==> config.mk <==
export PLATFORM = asap7
export DESIGN_NAME = uart_tx_ctrl_p
export DESIGN_NICKNAME = d
export VERILOG_FILES = /design/src/rtl/uart_tx_pkg.sv /design/src/rtl/uart_parity_calc.sv /design/src/rtl/uart_tx_ctrl_p.sv
export SDC_FILE = /design/constraint.sdc
export NUM_CORES = 1
export LEC_CHECK = 0
export ABC_AREA = 1
export CAP_MARGIN = 10
export CORE_MARGIN = 2
export CORE_UTILIZATION = 62
export CORNER = BC
export DETAILED_ROUTE_END_ITERATION = 12
export DONT_BUFFER_PORTS = 1
export HOLD_SLACK_MARGIN = 3.0
export PLACE_DENSITY_LB_ADDON = 0.15
export SETUP_SLACK_MARGIN = 40.0
export SYNTH_ARGS = -nofsm -noshare
export SYNTH_HDL_FRONTEND = slang
export SYNTH_SLANG_ARGS = --single-unit
==> constraint.sdc <==
# times in ps, capacitances in fF
create_clock -name CLK -period 250 [get_ports CLK]
set_input_delay 25 -clock CLK [delete_from_list [all_inputs] [get_ports CLK]]
set_output_delay 25 -clock CLK [all_outputs]
set_load 2 [all_outputs]
==> src/rtl/uart_tx_pkg.sv <==
// rtl/uart_tx_pkg.sv - shared state encodings, parity constants and frame length helper
package uart_tx_pkg;

   typedef logic [2:0] state_t;

   // Gray-style encoding: each legal transition flips a single bit where possible
   localparam state_t ST_IDLE   = 3'b000;
   localparam state_t ST_START  = 3'b001;
   localparam state_t ST_DATA   = 3'b011;
   localparam state_t ST_STOP   = 3'b010;
   localparam state_t ST_PARITY = 3'b110;

   localparam logic PAR_EVEN = 1'b0;
   localparam logic PAR_ODD  = 1'b1;

   function automatic int unsigned frame_len(input int unsigned data_width,
                                             input logic        par_en,
                                             input logic        stop2);
      return 32'd2 + data_width + {31'd0, par_en} + {31'd0, stop2};
   endfunction

endpackage

==> src/rtl/uart_parity_calc.sv <==
// rtl/uart_parity_calc.sv - combinational even/odd parity of a captured UART word
module uart_parity_calc
   import uart_tx_pkg::*;
#(
   parameter int DATA_WIDTH = 8
) (
   input  logic [DATA_WIDTH-1:0] data,
   input  logic                  par_typ,
   output logic                  parity
);

   assign parity = (^data) ^ (par_typ == PAR_ODD);

endmodule

==> src/rtl/uart_tx_ctrl_p.sv <==
// rtl/uart_tx_ctrl_p.sv - parametrised UART transmit FSM and serializer
module uart_tx_ctrl_p
   import uart_tx_pkg::*;
#(
   parameter int DATA_WIDTH = 8,
   parameter bit LSB_FIRST  = 1'b1
) (
   input  logic                  CLK,
   input  logic                  RST,
   input  logic [DATA_WIDTH-1:0] P_DATA,
   input  logic                  Data_Valid,
   input  logic                  PAR_EN,
   input  logic                  PAR_TYP,
   input  logic                  STOP2,
   output logic                  TX_OUT,
   output logic                  busy,
   output logic                  ready,
   output logic                  tx_done
);

   localparam int CW = $clog2(DATA_WIDTH);
   localparam logic [CW-1:0] LAST_BIT = CW'(DATA_WIDTH - 1);

   state_t                state_q, state_d;
   logic [CW-1:0]         bit_cnt_q, bit_cnt_d;
   logic                  stop_cnt_q, stop_cnt_d;
   logic [DATA_WIDTH-1:0] data_q, data_d;
   logic                  par_en_q, par_en_d;
   logic                  par_typ_q, par_typ_d;
   logic                  stop2_q, stop2_d;
   logic                  tx_q, tx_d;
   logic                  last_stop;
   logic                  accept;
   logic                  parity_bit;
   logic [CW-1:0]         bit_idx;

   uart_parity_calc #(.DATA_WIDTH(DATA_WIDTH)) u_parity (
      .data    (data_q),
      .par_typ (par_typ_q),
      .parity  (parity_bit)
   );

   assign last_stop = (state_q == ST_STOP) && (!stop2_q || stop_cnt_q);
   assign accept    = Data_Valid && ready;
   assign TX_OUT    = tx_q;

   always_ff @(posedge CLK) begin
      if (!RST) begin
         state_q    <= ST_IDLE;
         bit_cnt_q  <= '0;
         stop_cnt_q <= 1'b0;
         data_q     <= '0;
         par_en_q   <= 1'b0;
         par_typ_q  <= 1'b0;
         stop2_q    <= 1'b0;
         tx_q       <= 1'b1;
      end else begin
         state_q    <= state_d;
         bit_cnt_q  <= bit_cnt_d;
         stop_cnt_q <= stop_cnt_d;
         data_q     <= data_d;
         par_en_q   <= par_en_d;
         par_typ_q  <= par_typ_d;
         stop2_q    <= stop2_d;
         tx_q       <= tx_d;
      end
   end

   always_comb begin
      state_d    = state_q;
      bit_cnt_d  = bit_cnt_q;
      stop_cnt_d = stop_cnt_q;
      data_d     = data_q;
      par_en_d   = par_en_q;
      par_typ_d  = par_typ_q;
      stop2_d    = stop2_q;
      case (state_q)
         ST_IDLE:   if (accept) state_d = ST_START;
         ST_START: begin
            state_d   = ST_DATA;
            bit_cnt_d = '0;
         end
         ST_DATA: begin
            if (bit_cnt_q == LAST_BIT) state_d = par_en_q ? ST_PARITY : ST_STOP;
            else                       bit_cnt_d = bit_cnt_q + 1'b1;
         end
         ST_PARITY: state_d = ST_STOP;
         ST_STOP: begin
            if (last_stop) begin
               state_d    = Data_Valid ? ST_START : ST_IDLE;
               stop_cnt_d = 1'b0;
            end else begin
               stop_cnt_d = 1'b1;
            end
         end
         default: begin
            state_d    = ST_IDLE;
            bit_cnt_d  = '0;
            stop_cnt_d = 1'b0;
         end
      endcase
      // Shadow config is only sampled on acceptance so mid-frame input changes are inert
      if (accept) begin
         data_d     = P_DATA;
         par_en_d   = PAR_EN;
         par_typ_d  = PAR_TYP;
         stop2_d    = STOP2;
         bit_cnt_d  = '0;
         stop_cnt_d = 1'b0;
      end
   end

   // TX_OUT is registered from the next state so the start bit lands one cycle after acceptance
   always_comb begin
      bit_idx = LSB_FIRST ? bit_cnt_d : (LAST_BIT - bit_cnt_d);
      case (state_d)
         ST_START:  tx_d = 1'b0;
         ST_DATA:   tx_d = data_q[bit_idx];
         ST_PARITY: tx_d = parity_bit;
         default:   tx_d = 1'b1;
      endcase
      busy    = (state_q != ST_IDLE);
      ready   = (state_q == ST_IDLE) || last_stop;
      tx_done = last_stop;
   end

endmodule

; Word-level counts from Yosys, hierarchy flattened
; Cells that the tools add are included.
[totals]
regBits = 19
inputBits = 14
output_inout_bits = 4
wordCells = 45
[op_classes]
addsub = 1
magnitude_cmp = 1
eq_ne = 8
n_mux = 14
bitwise_logic = 2
reduce_logical = 11
[op_table]
columns = cell, n
row1 = $mux W3, 6
row2 = $pmux W3 S5, 1
row3 = $eq A3 B2 Y1 const B, 3
row4 = $eq A3 B3 Y1 const B, 3
row5 = $reduce_xor A8 Y1, 1
row6 = $eq A3 B1 Y1 const B, 2
row7 = $pmux W3 S2, 1
row8 = $lt A3 B4 Y1 const B, 1
row9 = $reduce_or A4 Y1, 1
row10 = $add A3 B1 Y3 const B, 1
row11 = $bmux W1 S3, 1
row12 = $logic_not A3 Y1, 1
row13 = $mux W1, 3
row14 = $pmux W1 S3, 1
row15 = $reduce_bool A3 Y1, 1
row16 = $reduce_or A3 Y1, 1
row17 = $logic_and A1 B1 Y1, 2
row18 = $logic_or A1 B1 Y1, 2
row19 = $pmux W1 S2, 1
row20 = $reduce_or A2 Y1, 1
row21 = $logic_not A1 Y1, 1
row22 = $not A1 Y1, 1
row23 = $xor A1 B1 Y1, 1

; Logic depth before layout (Yosys ltp)
; Gate-level depths: netlist of the first run.
[logic_depth]
word_depth = 9
ltp_mapped = 10
depth_no_buf = 10

; Cells and area by module
; Synthesis of the first run repeated with hierarchy kept, for this count alone.
[hier_totals]
cells_unflattened = 153
hier_area_um2 = 18.531
[by_module_without_submodules]
columns = mod, instances, cells_per_inst, area_each_um2, seq_area_each_um2
row1 = uart_tx_ctrl_p, 1, 130, 15.790, 5.540
row2 = uart_parity_calc, 1, 23, 2.741, 0.000

; Worst setup path before layout of the first run
; No wires, ideal clock.
[synth_path]
path_kind = reg-to-reg
start = register state_q[2]
end = register tx_q (netlist: TX_OUT)
setup_time_ps = 15.1
t_arrival_ps = 172.3
required_ps = 234.9
path_slack_ps = 62.6
stages_incl_launch_ff = 10
path_buffers = 0
period_less_slack_ps = 187.4
path_cell_list = DFFHQNx1 > INVx1 > AOI21x1 > NAND2x1 > OAI21x1 > NAND2x2 > NOR2x1 > OAI21x1 > OAI21x1 > OAI21x1
[synth_between]
elab_chain_len = 8
word_cells_on_any_way = 21
classes_between = eq/ne (7) / mux (9) / reduce/logical (5)
[synth_lines]
columns = item, line_no
row1 = "start, declared", uart_tx_ctrl_p.sv:24  ; state_t state_q, state_d;
row2 = "start signal, assigned", uart_tx_ctrl_p.sv:58  ; state_q <= state_d;
row3 = "parallel branches: the longest is 7 deep, another holds $eq A3 B2 Y1", n/a
row4 = $pmux W1 S3 *, uart_tx_ctrl_p.sv:116  ; case (state_d)
row5 = "end signal, assigned", uart_tx_ctrl_p.sv:65  ; tx_q <= tx_d;
row6 = "end, declared", uart_tx_ctrl_p.sv:31  ; logic tx_q, tx_d;
; Mark *: on every way between the ends. The select of a mux whose other input is x is not followed.
; A chain may end at the register's enable or synchronous reset.

; Worst setup path after layout of the first run
; Ends and elaborated chain as after synthesis.

==> results.ini, run 1 <==
[sta]
slew_violations=0
tightest_slew_ps=51.8
finalCritPeriodShare=0.799
hold_violations=0
maxSlewHeadroom=0.838
fin_tns_setup_ps=0
finClkSkew_ps=2.42
period_needed_ps=200
rsz0062_at_grt=no
fmax_ghz=5.01
timing.hold.ws_ps=5.57
setup-violations-final=0

[placed_design]
placed_cell_area_um2=17.8
dp_hpwl_um=223
port_buffers=0
place_congestion=0.499

[floorplanning]
start_util=0.675
core_um2=25.2
ioPinCount=18
die_width_um=9.24
die_h_um=9.24
die-area_um2=85.3
num_rows=18

[routing]
m2Wirelength_um=113
drtAntennaViolNets=0
num_vias=1225
dr.pass1.iters=3
routedWlPerCell_um=1.64
drc=0
drtIter0Drc=18
route.m3.wl_um=167
routed_via_density=6.09
wl_m4_um=35
routed_wl_um=329

[power]
powerDensity_nw_per_um2=15000
p_sw_mw=0.0876
power.leakage_nw=13.2
power_frac_comb=0.316
vdd_drop_max_mv=7.29
p_total_mw=0.308
switching_share=0.284
pwr-share-clk=0.259
p_int_mw=0.221
pwr-share-seq=0.425

[setup_path]
crit_required_ps=276
crit_family=compound AO/OA/AOI/OAI gates
critPathKind=register to register
critical_path_arrival_ps=225
cp_common_cell=OAI21x1
cp_num_buf_inv=1
worst_setup_path_start_kind=register
cp_max_fo=4
crit_path_end_kind=register
worst_path_max_delay_cell=DFFHQNx2
cpPeakStageDelay_ps=52
cp_cell_sequence=INVx1 -> AOI21x1 -> NAND2x1 -> OAI21x1 -> NAND2x2 -> NOR2x1 -> OAI21x1 -> OAI21x1 -> OAI21x1

[cells_and_area]
final_core_util=0.817
post-route-cell-area_um2=20.6
drive_above_1_share=0.473
syn2layout_area_growth_pct=20.9
fin_nets=180
n_fill_cell=114
diodes=0

[yosys]
synth.distinct_cells=23
syn_inst=136
synth_nets=150
ys_seq_area_frac=0.326
yosysWarnings=1
synth.ff_latch_count=19
syn_area_um2=17.0
synth.avg_cell_area_um2=0.125

[grt]
grt_pass1_vias=1193
gr-total-overflow=0
grt_max_degree=18
grt_pass1_wl_um=519
grt_util_all_layers=0.0454

[clock_tree]
cts_root_buffer=BUFx2
htree_num_levels=1
clk_latency_ps=34
cts_tree=built
numCtsBuffers=3
cts_sinks=19
clkTransAtPathRegs_ps=24
clk_path_buf_depth=2

[min_path]
hold_class=input pin to register

[job]
max-cap-violations=0

[status]
status=finished, final reports clean

## worst register-to-register path: stages (launching register included)
cell and delay, ps:
DFFHQNx2 52, INVx1 17, AOI21x1 16, NAND2x1 21
OAI21x1 25, NAND2x2 19, NOR2x1 12, OAI21x1 12
OAI21x1 9, OAI21x1 10
## sequential cells by signal (all words and copies together) (netlist names)
register / count
bit_cnt_q: 3
TX_OUT: 1
data_q: 8
stop_cnt_q: 1
par_en_q: 1
stop2_q: 1
par_typ_q: 1
state_q: 3
## cells in the final DEF, fill, tap and decap left out
cell,instances
BUFx2,25
OA21x2,22
INVx1,21
DFFHQNx1,17
NAND2x1,10
OAI21x1,9
AOI21x1,9
XOR2x2,9
NOR2x1,8
BUFx3,5
AO21x1,4
NAND2x2,3
AND2x2,3
AND3x1,3
NAND3x1,3
NOR3x1,2
BUFx6f,2
DFFHQNx2,2
INVx3,1
INVx4,1
NOR2x2,1
INVx2,1
AND2x4,1
AOI22x1,1
OA211x2,1
BUFx12,1
## power by group through the flow
stage	Clock [mW]	Sequential (mW)	Combinational, mW
global placement	0	0.135	0.0791
floorplan	0	0.134	0.0782
finish	0.0800	0.131	0.0974
global route	0.0843	0.132	0.101
detailed placement	0	0.135	0.0797
CTS	0.0804	0.131	0.0918
## through the flow
stage | worst slack, ps | cells
6_report | 50.2 | 201
5_1_grt | 42.6 | 201
4_1_cts | 43.1 | 193
3_5_place_dp | 36.1 | 168
3_3_place_gp | 40.9 | 168
2_1_floorplan | 62.6 | 136
## logic make-up (layout without fill, tap and decap cells)
group	after synthesis	after routing	synth area share
compound gates	46	46	0.291
buf+inv	28	57	0.0848
xor+xnor	9	9	0.0848
flops	19	19	0.326
simple gates	34	34	0.213
## synthesized netlist by cell type
| cell | n | area [um^2] |
|---|---|---|
| BUFx3 | 1 | 0.0875 |
| OAI21x1 | 9 | 1.05 |
| AND2x2 | 3 | 0.262 |
| NAND2x1 | 10 | 0.875 |
| AO21x1 | 4 | 0.350 |
| OA21x2 | 22 | 2.25 |
| AND3x1 | 3 | 0.262 |
| INVx3 | 1 | 0.0729 |
| INVx4 | 1 | 0.0875 |
| NOR2x2 | 1 | 0.146 |
| INVx2 | 1 | 0.0583 |
| NAND3x1 | 3 | 0.481 |
| XOR2x2 | 9 | 1.44 |
| BUFx2 | 3 | 0.219 |
| AOI22x1 | 1 | 0.146 |
| DFFHQNx1 | 19 | 5.54 |
| AOI21x1 | 9 | 1.05 |
| OA211x2 | 1 | 0.117 |
| NOR2x1 | 8 | 0.700 |
| NAND2x2 | 3 | 0.437 |
| NOR3x1 | 2 | 0.321 |
| INVx1 | 21 | 0.919 |
| AND2x4 | 1 | 0.146 |
## final timing paths
| path | depth (start not counted) | end | slack [ps] | from |
|---|---|---|---|---|
| worst max-delay path | 9 | TX_OUT | 50 | state_q[2] |
| worst min-delay path | 2 | stop_cnt_q | 6 | Data_Valid |
| worst max register to register | 9 | TX_OUT | 50 | state_q[2] |
| worst min register to register | 3 | par_en_q | 60 | par_en_q |
## cell type report
cell class              instances  area, um^2  share of cell area
clock buffers                   4       0.452              0.0220
inverters                      24        1.14              0.0553
multi-input cells              89        10.0               0.488
flip-flops and latches         19        5.57               0.271
well taps                      36        1.05              0.0510
repair buffers                 29        2.33               0.113
## repair_timing
item / in CTS / in global routing
setup endpoints to repair: 1 / 1
hold endpoints to repair: 17 / 2
resized for setup: 0 / 2
setup buffers: 1 / 6
pin swaps: 1 / 1
gates cloned: 0 / 0
hold buffers: 20 / 2
## metal layers
layer | up-vias | track usage | share of wire
M2 | 640 | 0.0904 | 0.34
M3 | 78 | 0.0925 | 0.51
M7 | - | 0 | 0
M5 | 0 | 0.0176 | 0.036
M4 | 14 | 0.0192 | 0.11
M6 | 0 | 0 | 0
M1 | 493 | - | -
No activity file was read; power rests on OpenSTA's default activity.
==> run 2: changes to the inputs <==
- CORE_UTILIZATION: 62 -> 56
- clock period: 250 -> 180 ps (I/O delays scaled with it)
==> run 2 against run 1 <==
  * The run now ends with negative setup slack unresolved
  * Sequential power up 38%
  * Register-to-register slack worse by 50 ps
  * Clock skew grew 0.50 ps
  * Die area increased by 6.0%
  * Design area rose by 9.7%
  * Non-clock buffer count increased by 18
  * Worst setup slack got worse by 50 ps
  * Critical path type unchanged
  * First-iteration DRC count decreased by 22%
  * Total power rose by 44%
  * Core utilization down 0.99 points
==> results.ini, run 2 (synthesis results as in run 1) <==
[routing]
drtAntennaViolNets=0
routed_via_density=5.72
drc=0
routedWlPerCell_um=1.50
m2Wirelength_um=119
dr.pass1.iters=2
routed_wl_um=331
num_vias=1264
wl_m4_um=28
drtIter0Drc=14
route.m3.wl_um=163

[power]
power.leakage_nw=15.4
vdd_drop_max_mv=11.5
powerDensity_nw_per_um2=19600

[cells_and_area]
top_regs=data_q x8, bit_cnt_q x3, state_q x3
largest_reg_flops=8
syn2layout_area_growth_pct=32.6
diodes=0
n_fill_cell=134
layoutNonFillerInstCount=221
regMostFlops=data_q
fin_nets=198
drive_above_1_share=0.546
layout_commonest_cell=BUFx2
layout_common_cells=26 x BUFx2, 22 x OA21x2, 21 x INVx1

[setup_path]
cp_max_fo=6
critPathKind=register to register
crit_path_end_kind=register
worst_setup_path_start_kind=register
worst_path_max_delay_cell=DFFHQNx2
crit_required_ps=207
cp_common_cell=OAI21x1
critical_path_arrival_ps=207
cpPeakStageDelay_ps=52
cp_cell_sequence=NAND2x2 -> INVx3 -> OAI21x1 -> INVx4 -> NAND2x2 -> NAND2x2 -> NOR2x1 -> OAI21x1 -> OAI21x1 -> OAI21x1

[min_path]
hold_class=input pin to register

[status]
status=finished, violations left
violations=negative setup slack

[floorplanning]
die_h_um=9.51
start_util=0.608
num_rows=19
die_width_um=9.51
ioPinCount=18
die-area_um2=90.5
core_um2=28.0

[sta]
hold_violations=0
finalCritPeriodShare=1.00
layout_setup_ws_ps=-0.0886
fmax_ghz=5.55
rsz0062_at_grt=yes
period_needed_ps=180
finClkSkew_ps=2.93
tightest_slew_ps=46.3
maxSlewHeadroom=0.855
slew_violations=0
setup-violations-final=1
timing.hold.ws_ps=7.64

[clock_tree]
clk_latency_ps=34
clk_path_buf_depth=2
cts_root_buffer=BUFx2
numCtsBuffers=3
htree_num_levels=1
cts_tree=built
cts_sinks=19
clkTransAtPathRegs_ps=26

[grt]
grt_max_degree=18
grt_pass1_vias=1274
gr-total-overflow=0
grt_pass1_wl_um=566
grt_util_all_layers=0.0476

[placed_design]
place_congestion=0.512
port_buffers=0
dp_hpwl_um=252
dpl.cell_count=189

[job]
max-cap-violations=0

[run 2: report_power, final]
group	total, mW	internal [mW]	switching, mW
sequential	0.181	0.173	0.00826
combinational	0.148	0.0833	0.0648
clock	0.113	0.0602	0.0531
total	0.443	0.316	0.126
[run 2: routing by layer]
layer  vias up  global-route usage  part of all wire
M7           -                   0                 0
M6           0                   0                 0
M5           0              0.0197             0.057
M4          18              0.0154             0.085
M3          56              0.0970              0.49
M2         661              0.0986              0.36
M1         529                   -                 -
[run 2: critical path, delay by kind of cell (launching register included)]
kind	cells	cell delay, ps
buf+inv	2	19
simple gates	4	52
flops	1	52
compound gates	4	48
[run 2: final cells by class]
| cell class | instances | area [um^2] | area share |
|---|---|---|---|
| tap | 38 | 1.11 | 0.0491 |
| multi-input combinational | 89 | 10.2 | 0.453 |
| timing repair buffer | 47 | 4.07 | 0.180 |
| inverter | 24 | 1.14 | 0.0504 |
| sequential | 19 | 5.58 | 0.247 |
| clock buffer | 4 | 0.452 | 0.0200 |
[run 2: path summary, 6_finish.rpt]
check | start | endpoint | slack, ps | depth (start not counted)
worst max-delay path | state_q[2] | TX_OUT | -0.09 | 10
worst min-delay path | P_DATA[5] | data_q[5] | 8 | 3
worst max register to register | state_q[2] | TX_OUT | -0.09 | 10
worst min register to register | stop_cnt_q | stop_cnt_q | 59 | 3
[run 2: timing repair]
| action | CTS | global route |
|---|---|---|
| pin swaps | 1 | 4 |
| resized for setup | 7 | 1 |
| endpoints found under the hold margin | 19 | 0 |
| setup endpoints to repair | 21 | 21 |
| cloned | 0 | 0 |
| setup buffers | 3 | 2 |
| hold buffers | 23 | 0 |
[run 2: through the flow]
step | area (um^2) | utilization | TNS, ps | total power, mW | worst slack [ps]
final | 22.6 | 0.807 | -0.0886 | 0.443 | -0.0886
after detailed placement | 19.7 | 0.703 | -2.66 | 0.316 | -2.52
after global placement | 19.7 | 0.703 | -2.98 | 0.315 | -2.98
after global routing | 22.6 | 0.807 | -12.4 | 0.453 | -8.17
after floorplan | 17.1 | - | -5.86 | 0.295 | -5.86
after CTS | 22.3 | 0.798 | 0 | 0.440 | 3.05
==> run 3: changes to the inputs <==
- CORE_UTILIZATION: 56 -> 35
- SLEW_MARGIN: unset -> 5
==> run 3 against run 2 <==
  * The flow now finishes without violations
  * Clock-buffer cell count is the same
  * Routed wire length down 1.8%
  * Largest cell class unchanged
  * Highest routed layer unchanged
  * Flip-flop and latch count did not move
==> results.ini, run 3 (synthesis results as in run 1) <==
[setup_path]
critical_path_arrival_ps=207
crit_path_end_kind=register
rr_endpoint=TX_OUT
worst-r2r-setup-slack_ps=0.1
r2r_start=state_q[2]
worst_setup_path_start_kind=register
crit_required_ps=208
reg2reg_depth=9
cp_max_fo=7
critPathKind=register to register

[floorplanning]
die-area_um2=120
start_util=0.365
ioPinCount=18
die_width_um=11.0
die_h_um=11.0
core_um2=46.7
num_rows=25

[sta]
finalCritPeriodShare=0.999
tightest_slew_ps=48.4
setup-violations-final=0
maxSlewHeadroom=0.849
finClkSkew_ps=3.08
rsz0062_at_grt=yes
slew_violations=0
timing.hold.ws_ps=6.75
hold_violations=0
period_needed_ps=180
fmax_ghz=5.56

[routing]
routed_wl_um=325
drtAntennaViolNets=0
drc=0
routedWlPerCell_um=1.37
num_vias=1227
drtIter0Drc=23
routed_via_density=5.18
dr.pass1.iters=4

[min_path]
holdCritStartpoint=P_DATA[1]
hold_class=input pin to register
holdPathEnd=data_q[1]
hold_path_depth=3

[clock_tree]
cts_sinks=19
clkTransAtPathRegs_ps=26
cts_tree=built
htree_num_levels=1
numCtsBuffers=3
cts_root_buffer=BUFx2
clk_path_buf_depth=2
clk_latency_ps=35

[power]
p_total_mw=0.418
powerDensity_nw_per_um2=18100
power.leakage_nw=15.5
vdd_drop_max_mv=3.36

[grt]
grt_pass1_vias=1212
grt_pass1_wl_um=551
grt_max_degree=18
gr-total-overflow=0
grt_util_all_layers=0.0345

[cells_and_area]
diodes=0
layout_common_cells=27 x BUFx2, 22 x OA21x2, 22 x BUFx3
fin_nets=202
layoutNonFillerInstCount=237
n_fill_cell=251
syn2layout_area_growth_pct=35.5
drive_above_1_share=0.545
layout_commonest_cell=BUFx2
largest_reg_flops=8
top_regs=data_q x8, bit_cnt_q x3, state_q x3
regMostFlops=data_q

[placed_design]
dpl.cell_count=202
port_buffers=0
dp_hpwl_um=261
place_congestion=0.526

[job]
max-cap-violations=0

[status]
status=finished, final reports clean

run 3: critical path, stage by stage (launching register included):
cell and delay [ps]:
DFFHQNx2 55, NAND2x2 15, INVx3 7, OAI21x1 12, NOR2x2 19, BUFx6f 19, OA21x2 19, NOR2x1 9
AOI21x1 9, OAI21x1 7
run 3: worst max-delay path by stage:
stage	slack, ps	to	from	depth (start not counted)
6_report	0.1	TX_OUT	state_q[2]	9
5_1_grt	-6	TX_OUT	state_q[2]	9
4_1_cts	-0.3	TX_OUT	state_q[2]	9
3_5_place_dp	-5	TX_OUT	state_q[1]	7
3_3_place_gp	-4	TX_OUT	state_q[1]	7
2_1_floorplan	-6	TX_OUT	state_q[2]	9
run 3: repair_timing:
item | CTS | global route
pin swaps | 6 | 1
hold endpoints to repair | 18 | 0
resized for setup | 5 | 2
setup buffers | 6 | 2
hold buffers | 23 | 0
setup endpoints to repair | 21 | 21
run 3: layout make-up:
cell class	count	area, um^2	area share
multi-input cells	89	10.1	0.438
flip-flops and latches	19	5.58	0.242
repair buffers	51	4.48	0.194
well taps	50	1.46	0.0633
inverters	24	1.15	0.0500
clock buffers	4	0.292	0.0127
run 3: power by group:
part,switching (mW),internal [mW],total (mW),leakage (nW)
clock network,0.0519,0.0298,0.0817,0.174
logic,0.0648,0.0906,0.155,12.2
registers,0.00805,0.173,0.181,3.18
run 3: layer usage:
layer / global-route usage / wire length [um] / share of wire / vias to the layer above
M1: - / - / - / 537
M2: 0.0713 / 130 / 0.40 / 643
M3: 0.0692 / 161 / 0.50 / 32
M4: 0.0125 / 17 / 0.052 / 15
M5: 0.0142 / 16 / 0.049 / 0
M6: 0 / 0 / 0 / 0
M7: 0 / 0 / 0 / -
run 3: per-stage QoR:
step	TNS (ps)	utilization	setup WS (ps)	cell area [um^2]
2_1_floorplan	-5.86	-	-5.86	17.1
3_3_place_gp	-9.58	0.431	-4.27	20.1
3_5_place_dp	-10.8	0.431	-4.72	20.1
4_1_cts	-0.316	0.489	-0.316	22.8
5_1_grt	-21.1	0.494	-5.95	23.1
6_report	0	0.494	0.122	23.1
